[src/rtl/pc_stack_pkg.sv]
// Shared types for the 6502 PC stack sequencer: command ops, FSM states, default stack page.
// Latency: n/a (types and constants only).
// Backpressure: n/a.
package pc_stack_pkg;

    localparam logic [7:0] STACK_PAGE_DEFAULT = 8'h01;

    typedef enum logic [1:0] {
        JSR = 2'b00,
        RTS = 2'b01,
        INT = 2'b10,
        RTI = 2'b11
    } stack_op_e;

    typedef enum logic [3:0] {
        ST_IDLE      = 4'd0,
        ST_PUSH_PCH  = 4'd1,
        ST_PUSH_PCL  = 4'd2,
        ST_PUSH_P    = 4'd3,
        ST_PULL_P    = 4'd4,
        ST_PULL_PCL  = 4'd5,
        ST_PULL_PCH  = 4'd6,
        ST_PULL_LAST = 4'd7,
        ST_DONE      = 4'd8
    } stack_state_e;

endpackage

[src/rtl/pc_stack_sequencer.sv]
// Pushes/pulls the 6502 PC (and P for interrupts) to the page-$01 stack and owns SP.
// Latency: accept to done = JSR 3, INT 4, RTS 4, RTI 5 cycles; ready again the cycle after done.
// Backpressure: cmd_ready only in IDLE; cmd_valid outside IDLE is ignored, nothing is queued.
//
// Ports: clk/rst (sync, active-high); cmd_valid/cmd_ready/cmd_op/pc_in/status_in command side;
// mem_req/mem_we/mem_addr/mem_wdata/mem_rdata single-port sync stack RAM (read data one cycle late);
// jump/jumpAddr/status_load/status_out/done results; sp stack pointer; stk_err sticky wrap flag.
// Build option: define PC_STACK_WRAP_DET_EN to build the SP wrap detector behind stk_err.
module pc_stack_sequencer
    import pc_stack_pkg::*;
#(
    parameter logic [7:0] STACK_PAGE = STACK_PAGE_DEFAULT,
    parameter logic [7:0] SP_RESET   = 8'hFD
) (
    input  logic        clk,
    input  logic        rst,
    input  logic        cmd_valid,
    output logic        cmd_ready,
    input  logic [1:0]  cmd_op,
    input  logic [15:0] pc_in,
    input  logic [7:0]  status_in,
    output logic        mem_req,
    output logic        mem_we,
    output logic [15:0] mem_addr,
    output logic [7:0]  mem_wdata,
    input  logic [7:0]  mem_rdata,
    output logic        jump,
    output logic [15:0] jumpAddr,
    output logic        status_load,
    output logic [7:0]  status_out,
    output logic        done,
    output logic [7:0]  sp,
    output logic        stk_err
);

    stack_state_e state_q, state_d;
    stack_op_e    op_q;
    logic [15:0]  pc_q;
    logic [7:0]   status_q;
    logic [7:0]   sp_q, sp_d;
    logic [7:0]   lo_q;
    logic [15:0]  jump_addr_q;
    logic [7:0]   status_out_q;
    logic         push, pull;
    logic [7:0]   addr_lo;
    logic         accept;

    assign accept = (state_q == ST_IDLE) && cmd_valid;

    always_comb begin
        state_d     = state_q;
        sp_d        = sp_q;
        push        = 1'b0;
        pull        = 1'b0;
        addr_lo     = 8'h00;
        mem_wdata   = 8'h00;
        cmd_ready   = 1'b0;
        done        = 1'b0;
        jump        = 1'b0;
        status_load = 1'b0;

        case (state_q)
            ST_IDLE: begin
                cmd_ready = 1'b1;
                if (cmd_valid) begin
                    case (stack_op_e'(cmd_op))
                        JSR, INT: state_d = ST_PUSH_PCH;
                        RTS:      state_d = ST_PULL_PCL;
                        default:  state_d = ST_PULL_P;
                    endcase
                end
            end
            ST_PUSH_PCH: begin
                push      = 1'b1;
                mem_wdata = pc_q[15:8];
                state_d   = ST_PUSH_PCL;
            end
            ST_PUSH_PCL: begin
                push      = 1'b1;
                mem_wdata = pc_q[7:0];
                state_d   = (op_q == INT) ? ST_PUSH_P : ST_DONE;
            end
            ST_PUSH_P: begin
                push      = 1'b1;
                mem_wdata = status_q;
                state_d   = ST_DONE;
            end
            ST_PULL_P:    begin pull = 1'b1; state_d = ST_PULL_PCL; end
            ST_PULL_PCL:  begin pull = 1'b1; state_d = ST_PULL_PCH; end
            ST_PULL_PCH:  begin pull = 1'b1; state_d = ST_PULL_LAST; end
            // No access here: only collects the high byte read in PULL_PCH.
            ST_PULL_LAST: state_d = ST_DONE;
            ST_DONE: begin
                done        = 1'b1;
                jump        = (op_q == RTS) || (op_q == RTI);
                status_load = (op_q == RTI);
                state_d     = ST_IDLE;
            end
            default: state_d = ST_IDLE;
        endcase

        // 6502 stack: push writes at SP then decrements; pull pre-increments.
        if (push) begin
            addr_lo = sp_q;
            sp_d    = sp_q - 8'd1;
        end else if (pull) begin
            addr_lo = sp_q + 8'd1;
            sp_d    = sp_q + 8'd1;
        end
    end

    assign mem_req  = push | pull;
    assign mem_we   = push;
    assign mem_addr = mem_req ? {STACK_PAGE, addr_lo} : 16'h0000;

    always_ff @(posedge clk) begin
        if (rst) begin
            state_q      <= ST_IDLE;
            op_q         <= JSR;
            pc_q         <= 16'h0000;
            status_q     <= 8'h00;
            sp_q         <= SP_RESET;
            lo_q         <= 8'h00;
            jump_addr_q  <= 16'h0000;
            status_out_q <= 8'h00;
        end else begin
            state_q <= state_d;
            sp_q    <= sp_d;
            if (accept) begin
                op_q     <= stack_op_e'(cmd_op);
                pc_q     <= pc_in;
                status_q <= status_in;
            end
            // Read data lags its request by one cycle, so each byte lands in the next state.
            if (state_q == ST_PULL_PCL) status_out_q <= mem_rdata;
            if (state_q == ST_PULL_PCH) lo_q <= mem_rdata;
            if (state_q == ST_PULL_LAST) begin
                // RTS pushed PC-1 style return address; RTI restores the exact PC.
                jump_addr_q <= {mem_rdata, lo_q} + {15'd0, (op_q == RTS)};
            end
        end
    end

    assign jumpAddr   = jump_addr_q;
    assign status_out = status_out_q;
    assign sp         = sp_q;

`ifdef PC_STACK_WRAP_DET_EN
    logic stk_err_q;
    always_ff @(posedge clk) begin
        if (rst) begin
            stk_err_q <= 1'b0;
        end else if ((push && sp_q == 8'h00) || (pull && sp_q == 8'hFF)) begin
            stk_err_q <= 1'b1;
        end
    end
    assign stk_err = stk_err_q;
`else
    assign stk_err = 1'b0;
`endif

endmodule

[config.mk]
export PLATFORM = asap7
export DESIGN_NAME = pc_stack_sequencer
export DESIGN_NICKNAME = d
export VERILOG_FILES = /design/src/rtl/pc_stack_pkg.sv /design/src/rtl/pc_stack_sequencer.sv
export SDC_FILE = /design/constraint.sdc
export NUM_CORES = 1
export LEC_CHECK = 0
export BUFFER_PORTS_ARGS = -buffer_cell BUFx2_ASAP7_75t_R
export CAP_MARGIN = 15
export CORE_MARGIN = 1
export CORE_UTILIZATION = 40
export CORNER = BC
export DETAILED_ROUTE_END_ITERATION = 10
export HOLD_SLACK_MARGIN = 6.0
export SYNTH_ARGS = -nofsm -noshare
export SYNTH_HDL_FRONTEND = slang
export SYNTH_SLANG_ARGS = --single-unit
[constraint.sdc]
# times in ps, capacitances in fF
create_clock -name clk -period 575 [get_ports clk]
set_input_delay 86.25 -clock clk [delete_from_list [all_inputs] [get_ports clk]]
set_output_delay 86.25 -clock clk [all_outputs]
set_load 0.5 [all_outputs]
==> results of run 1 <==
==> stage by stage <==
step                hold WS [ps]  utilization, %  cell area, µm²  setup WS (ps)  instances
floorplan                   47.1               -            53.5            314        432
global placement            48.6            45.8            59.8            295        570
detailed placement          48.5            45.8            59.8            293        570
CTS                         49.1            47.6            62.1            249        586
global route                51.0            47.6            62.1            237        586
finish                      48.9            47.6            62.1            247        586
==> final timing paths <==
check	to	slack [ps]
min	jumpAddr[3]	49
max	mem_addr[5]	247
min reg2reg	jumpAddr[3]	49
max reg2reg	jumpAddr[12]	354
==> metal layers <==
metal / track usage [%] / vias to the layer above / routed length, µm
M7: 0 / - / 0
M6: 0 / 0 / 0
M5: 2.47 / 0 / 44
M4: 3.84 / 48 / 120
M3: 11.6 / 230 / 422
M2: 17.7 / 2055 / 468
M1: - / 1565 / -
==> layout make-up <==
type	instances	area [µm²]
multi-input cells	253	27.0
clock inverters	2	0.175
inverters	62	2.71
fillers	710	68.3
clock buffers	14	2.17
tie cells	8	0.350
well taps	84	2.45
repair buffers	93	6.81
flip-flops and latches	70	20.4
==> cells by family (layout without fill, tap and decap cells) <==
family,after synthesis,count (layout),share of synthesized area [%]
buf+inv,101,171,10.6
xor+xnor,22,22,6.80
compound gates,108,108,23.0
simple gates,123,123,21.0
flops,70,70,38.4
other cells,1,8,0.0823
==> sequential cells by signal, indices dropped and copies added (netlist names) <==
name and count:
jumpAddr 16, status_out 8, sp 8, status_q 8
op_q 2, lo_q 8, state_q 4, pc_q 16
==> cells in the mapped netlist <==
cell type	instances
NAND2x1	56
XOR2x2	3
OA21x2	19
OA222x2	8
INVx1	62
DFFHQNx1	70
OAI21x1	1
BUFx3	2
XNOR2x1	6
BUFx6f	1
OR2x2	1
AND4x1	2
AND3x1	10
OR3x2	1
AND5x1	3
OR4x1	8
AO21x1	21
OA211x2	46
AOI21x1	2
OR5x1	6
OR3x1	11
TIELOx1	1
AO32x1	7
XNOR2x2	13
AND2x2	14
NOR2x1	11
AO22x1	3
AO22x2	1
BUFx2	36
==> placed cells by master, fill, tap and decap left out, drive strengths merged <==
cell type  netlist  routed
TIELO            1       8
OR2              1       1
AO32             7       7
AO21            21      21
OR4              8       8
NAND2           56      56
AND5             3       3
AOI21            2       2
XOR2             3       3
AO22             4       4
OR3             12      12
XNOR2           19      19
AND4             2       2
OR5              6       6
DFFHQN          70      70
OA211           46      46
AND2            14      14
AND3            10      10
OAI21            1       1
NOR2            11      11
OA222            8       8
OA21            19      19
BUF             39     107
INV             62      64
==> report_power, final <==
part           internal (mW)  switching (mW)
registers              0.213          0.0212
logic                 0.0814          0.0662
clock network          0.102          0.0701
total                  0.397           0.158
==> critical path, cell delays in order, from the launching register on <==
cell and delay [ps]:
DFFHQNx1 57, INVx1 21, OA211x2 51, AND2x2 24, AO32x1 22, BUFx2 13
==> metrics.txt, run 1 <==
vias in the first global route=3717; flops & latches, synth=70; worst min-delay path class=flop to flop; CTS tree=done; PwrDens=8920 nW/µm²; Reg2Reg Launch Point=lo_q[1]; kind of critical path=flop to primary output; final wirelength=1060 µm; cts hold-fix bufs=0; Hold Path Depth=3; Startpoint Class=flop; worst vdd ir=2340 µV; DP Wirelength=774 µm; PnR Total Power=0.554 mW; Post-DRT Antenna Nets=0; total congestion overflow=0; Initial Util=40.8%; clock-pin slew on the worst setup and hold paths=17 ps; Avg Synthesized Cell Area=0.125 µm²; Tcrit/Tclk final=57.1%; Slew HR=45.7%; clock skew=3.02 ps; Vias/cell=6.65; DRT iter0 DRCs=97; DRC=0; Post-layout nets=534; Final Max Tran Viols=0; Diodes inserted=0; Max Cap Viol=0; Critical Path Start=state_q[2]; Worst Path Max Fanout=23; core area=130 µm²; post-route minimum period=328 ps; CTS H-tree lvls=3; drt pass-1 iters=4; Yosys cell types=29; worst hold path startpoint=jumpAddr[3]; post-CTS sizing=0; LEAKAGE=39.7 nW; Final Hold Fails=0; arrival time of the worst setup path=242 ps; worst slew pin tran=174 ps; synth top area cells=DFFHQNx1 38%, OA211x2 10%, NAND2x1 9.2%; routability congestion estimate=0.550; Bufs on Longest Clock Path=2; largest net degree at the start of global routing=51; final setup vio count=0; unrepaired setup endpoints after global routing=false; global-route wire length before repair=1720 µm; cell count after synthesis=425; CP endpoint kind=primary output; synth-to-layout area growth=16.9%; Root Buffer=BUFx4; detailed-route via count=3898; Total GRT Usage=7.16%; status=finished, final reports clean; cell row count=42; area fraction of the dominant cell type after synthesis=38.4%; Setup Buffers After CTS=0; Netlist Area Pre-Place=53.2 µm²; R2R depth=5; CTS sink cnt=70; sequential fraction of the synthesis area=38.4%; CP required=489 ps; yosys warns=1; DIE AREA=183 µm²; setup TNS=0 ps; wire per inst=1.80 µm; share of cells above drive strength 1=42.8%; Num CTS Buffers=9; Die Ht=13.5 µm; leading area contributor after synthesis=DFFHQNx1; Worst-Skew Late Latency=47 ps; Max Fclk=3050 MHz; I/O Buffers=91; Die Wd=13.5 µm; Top-Level Pins=100
(Power assumes the default switching activity.)
==> run 2, diff against run 1 <==
==> constraint.sdc (replaced) <==
# times in ps, capacitances in fF
create_clock -name clk -period 340 [get_ports clk]
set_input_delay 51 -clock clk [delete_from_list [all_inputs] [get_ports clk]]
set_output_delay 51 -clock clk [all_outputs]
set_load 0.5 [all_outputs]
==> metrics.txt, run 2 (synthesis results as in run 1) <==
status=finished, final reports clean; critical path cell sequence=INVx1 -> OA211x2 -> AND2x2 -> AO32x1 -> BUFx2; Worst-Skew Late Latency=47 ps (about the same); buffers and inverters on the worst path=2 (unchanged); Crit path largest cell delay=58 ps (about the same); Vias/cell=6.69 (+0.57%); sequential share of power=43.2% (+0.8 points); cts hold-fix bufs=0 (unchanged); worst vdd ir=4070 µV (+74%); PwrDens=14800 nW/µm² (+66%); final setup vio count=0 (unchanged); CTS sink cnt=70 (unchanged); Final Max Tran Viols=0 (unchanged); r2r setup slk=119 ps (-235 ps); Reg2Reg Launch Point=lo_q[1]; switch share=29.2% (+0.76 points); CTS H-tree lvls=3 (unchanged); CTS tree=done; Startpoint Class=flop; Num CTS Buffers=9 (unchanged); Diodes inserted=0 (unchanged); CP required=289 ps (-200 ps); core area=130 µm² (unchanged); clock-pin slew on the worst setup and hold paths=18 ps (about the same); Worst Path Max Fanout=23 (unchanged); share of cells above drive strength 1=42.9% (+0.11 points); worst slew pin tran=127 ps (-47.2 ps); Total GRT Usage=7.08% (-0.075 points); final wirelength=1060 µm (+0.19%); Int Power=0.650 mW (+64%); largest net degree at the start of global routing=51 (unchanged); clock skew=2.40 ps (-0.624 ps); wire per inst=1.80 µm (about the same); Min-Delay Endpoint=jumpAddr[3]; Bufs on Longest Clock Path=2 (unchanged); Max Cap Viol=0 (unchanged); kind of critical path=flop to primary output; Layout Utilization=47.5% (-0.089 points); drt pass-1 iters=4 (unchanged); detailed-route via count=3927 (+0.74%); Root Buffer=BUFx4; Setup Buffers After CTS=0 (unchanged); FILL cells=734 (+3.4%); unrepaired setup endpoints after global routing=false; most frequent cells in the layout=92 x BUFx2, 70 x DFFHQNx1, 62 x INVx1; I/O Buffers=91 (unchanged); delay-heaviest family, CP=compound AO/OA/AOI/OAI gates; Top-Level Pins=100 (unchanged); DRC=0 (unchanged); Initial Util=40.8% (unchanged); setup TNS=0 ps (unchanged); Die Wd=13.5 µm (unchanged); r2r endpoint=jumpAddr[12]; Slew HR=60.4% (+15 points); synth-to-layout area growth=16.6%; Die Ht=13.5 µm (unchanged); worst min-delay path class=input port to flop; Max Fclk=3420 MHz; post-route minimum period=292 ps; setup ws final=47.8 ps (-199 ps); Hold Path Depth=2 (-1); clock power share=29.5% (-1.5 points); DP Wirelength=757 µm (-2.1%); vias in the first global route=3662 (-1.5%); switching power=0.268 mW (+70%); power share of the combinational group=27.3% (+0.7 points); global-route wire length before repair=1680 µm (-2.2%); Post-layout nets=535 (+0.19%); CP endpoint kind=primary output; total congestion overflow=0 (unchanged); cell row count=42 (unchanged); DIE AREA=183 µm² (unchanged); Tcrit/Tclk final=85.9%; DP Worst Slack=101 ps (-192 ps); arrival time of the worst setup path=241 ps (about the same); LEAKAGE=39.5 nW (-0.40%); routability congestion estimate=0.544 (-1.1%); R2R depth=5 (unchanged); Post-DRT Antenna Nets=0 (unchanged); commonest non-fill, non-tap cell in the layout=BUFx2; worst hold path startpoint=rst; slowest cell on the critical path=DFFHQNx1; Final Hold Fails=0 (unchanged); DRT iter0 DRCs=70 (-28%); post-CTS sizing=0 (unchanged)
run 2: power by group through the flow:
| stage | logic (mW) | registers [mW] | clock network (mW) |
|---|---|---|---|
| global route | 0.264 | 0.399 | 0.283 |
| detailed placement | 0.250 | 0.408 | 0 |
| CTS | 0.251 | 0.397 | 0.274 |
| global placement | 0.250 | 0.408 | 0 |
| floorplan | 0.214 | 0.392 | 0 |
| finish | 0.250 | 0.397 | 0.271 |
run 2: layer usage:
layer / routed length, µm / global-route usage [%] / vias to the layer above
M7: 0 / 0 / -
M6: 0 / 0 / 0
M5: 48 / 3.30 / 0
M4: 110 / 3.31 / 51
M3: 442 / 12.0 / 224
M2: 457 / 16.5 / 2084
M1: - / - / 1568
run 2: final cells by class:
type                            instances  area [µm²]  area share (%)
Multi-Input combinational cell        253        27.0            43.6
Sequential cell                        70        20.4            32.9
Timing Repair Buffer                   94        6.90            11.1
Inverter                               62        2.71            4.37
Tap cell                               84        2.45            3.95
Clock buffer                           13        1.90            3.06
Tie cell                                8       0.350           0.564
Clock inverter                          3       0.248           0.400
run 2: through the flow:
step | power (mW) | hold WS [ps] | instances | area, µm²
global route | 0.946 | 18.5 | 587 | 62.0
global placement | 0.658 | 48.5 | 571 | 59.9
finish | 0.918 | 19.5 | 587 | 62.0
detailed placement | 0.659 | 49.0 | 571 | 59.9
CTS | 0.923 | 19.0 | 587 | 62.0
floorplan | 0.607 | 47.1 | 432 | 53.5
run 2: how the worst max path moves through the flow:
stage,cells after the start,start,end
floorplan,7,state_q[2],mem_addr[4]
global placement,5,state_q[2],mem_addr[5]
detailed placement,5,state_q[2],mem_addr[5]
CTS,5,state_q[2],mem_addr[5]
global route,5,state_q[2],mem_addr[5]
finish,5,state_q[2],mem_addr[5]
==> run 3, diff against run 2 <==
==> constraint.sdc (replaced) <==
# times in ps, capacitances in fF
create_clock -name clk -period 370 [get_ports clk]
set_input_delay 55.5 -clock clk [delete_from_list [all_inputs] [get_ports clk]]
set_output_delay 55.5 -clock clk [all_outputs]
set_load 0.5 [all_outputs]
==> metrics.txt, run 3 (synthesis results as in run 1) <==
WL M4=121 µm (+10%); clock-pin slew on the worst setup and hold paths=18 ps (about the same); critical path cell sequence=INVx1 -> OA211x2 -> AND2x2 -> AO32x1 -> BUFx2; Root Buffer=BUFx4; unrepaired setup endpoints after global routing=false; status=finished, final reports clean; Crit path largest cell delay=58 ps (about the same); Diodes inserted=0 (unchanged); vias in the first global route=3643 (-0.52%); detailed-route via count=3902 (-0.64%); Post-layout nets=535 (unchanged); worst slew pin tran=120 ps (-7.02 ps); I/O Buffers=91 (unchanged); Bufs on Longest Clock Path=2 (unchanged); core area=130 µm² (unchanged); final setup vio count=0 (unchanged); DP Worst Slack=126 ps (+25.4 ps); M3 routed WL=450 µm (+1.8%); post-CTS sizing=0 (unchanged); Final Hold Fails=0 (unchanged); FILL cells=724 (-1.4%); Worst Path Max Fanout=23 (unchanged); Setup Buffers After CTS=0 (unchanged); Top-Level Pins=100 (unchanged); Die Ht=13.5 µm (unchanged); Post-DRT Antenna Nets=0 (unchanged); Int Power=0.597 mW (-8.2%); DP Wirelength=771 µm (+1.8%); sequential share of power=43.2% (about the same); Total GRT Usage=7.18% (+0.096 points); CTS sink cnt=70 (unchanged); arrival time of the worst setup path=243 ps (about the same); CP endpoint kind=primary output; clock power share=29.5% (about the same); cts hold-fix bufs=0 (unchanged); switching power=0.246 mW (-8.2%); DIE AREA=183 µm² (unchanged); Cells after DPL=571 (unchanged); post-route minimum period=298 ps; Slew HR=62.6% (+2.2 points); setup TNS=0 ps (unchanged); Startpoint Class=flop; drt pass-1 iters=4 (unchanged); worst vdd ir=3810 µV (-6.4%); setup ws final=71.8 ps (+24.0 ps); power share of the combinational group=27.3% (about the same); Tcrit/Tclk final=80.6%; kind of critical path=flop to primary output; final wirelength=1070 µm (+0.76%); clock skew=2.19 ps (-0.204 ps); cell row count=42 (unchanged); DRT iter0 DRCs=112 (+60%); share of cells above drive strength 1=42.9% (unchanged); CTS tree=done; wire per inst=1.82 µm (+0.76%); Worst-Skew Late Latency=47 ps (about the same); largest net degree at the start of global routing=51 (unchanged); Max Cap Viol=0 (unchanged); commonest non-fill, non-tap cell in the layout=BUFx2; fin cells=587 (unchanged); LEAKAGE=39.5 nW (unchanged); Final Max Tran Viols=0 (unchanged); most frequent cells in the layout=92 x BUFx2, 70 x DFFHQNx1, 62 x INVx1; routability congestion estimate=0.552 (+1.3%); Die Wd=13.5 µm (unchanged); CTS H-tree lvls=3 (unchanged); Initial Util=40.8% (unchanged); global-route wire length before repair=1690 µm (+0.83%); M2 wire length=457 µm (unchanged); switch share=29.2% (about the same); Vias/cell=6.65 (-0.64%); Max Fclk=3350 MHz; worst min-delay path class=input port to flop; PwrDens=13600 nW/µm² (-8.2%); Num CTS Buffers=9 (unchanged); slowest cell on the critical path=DFFHQNx1; synth-to-layout area growth=16.6% (unchanged); DRC=0 (unchanged); total congestion overflow=0 (unchanged); CP required=315 ps (+26 ps)
[run 3: cell counts in the layout (fill, tap and decap cells not counted)]
No cell type changed its count.
[run 3: path summary, 6_finish.rpt]
kind                     from            to  slack (ps)  depth (start not counted)
setup reg to reg      lo_q[1]  jumpAddr[12]         149                          5
hold reg to reg   jumpAddr[3]   jumpAddr[3]          49                          3
setup / recovery   state_q[2]   mem_addr[5]          72                          5
hold / removal            rst   jumpAddr[3]          25                          2
[run 3: worst max-delay path, delay by kind of cell, from the launching register on]
| kind | cells | cell delay (ps) |
|---|---|---|
| flip-flops | 1 | 58 |
| buffers and inverters | 2 | 35 |
| AO/OA/AOI/OAI | 2 | 75 |
| AND/OR/NAND/NOR | 1 | 24 |
[run 3: stage by stage]
step | util [%] | area (µm²) | hold WS [ps] | power [mW]
2_1_floorplan | - | 53.5 | 47.1 | 0.557
3_5_place_dp | 45.9 | 59.9 | 48.7 | 0.606
3_3_place_gp | 45.9 | 59.9 | 48.6 | 0.605
5_1_grt | 47.5 | 62.0 | 22.1 | 0.869
6_report | 47.5 | 62.0 | 24.6 | 0.843
4_1_cts | 47.5 | 62.0 | 23.5 | 0.847
[run 3: layout make-up]
class / count / area [µm²] / share of cell area [%]
Clock inverter: 3 / 0.248 / 0.400
Clock buffer: 13 / 1.90 / 3.06
Timing Repair Buffer: 94 / 6.90 / 11.1
Tie cell: 8 / 0.350 / 0.564
Tap cell: 84 / 2.45 / 3.95
Inverter: 62 / 2.71 / 4.37
Sequential cell: 70 / 20.4 / 32.9
Multi-Input combinational cell: 253 / 27.0 / 43.6
[run 3: routing by layer]
metal / track usage [%] / vias up / share of wire, %
M5: 2.56 / 0 / 3.5
M4: 3.97 / 46 / 11
M3: 11.7 / 226 / 42
M2: 17.4 / 2058 / 43
M1: - / 1572 / -
M7: 0 / - / 0
M6: 0 / 0 / 0
[run 3: power groups by stage]
stage	Sequential [mW]	Clock (mW)	Combinational (mW)
5_1_grt	0.367	0.260	0.243
4_1_cts	0.365	0.251	0.231
3_3_place_gp	0.375	0	0.230
6_report	0.365	0.248	0.230
3_5_place_dp	0.376	0	0.230
2_1_floorplan	0.360	0	0.197
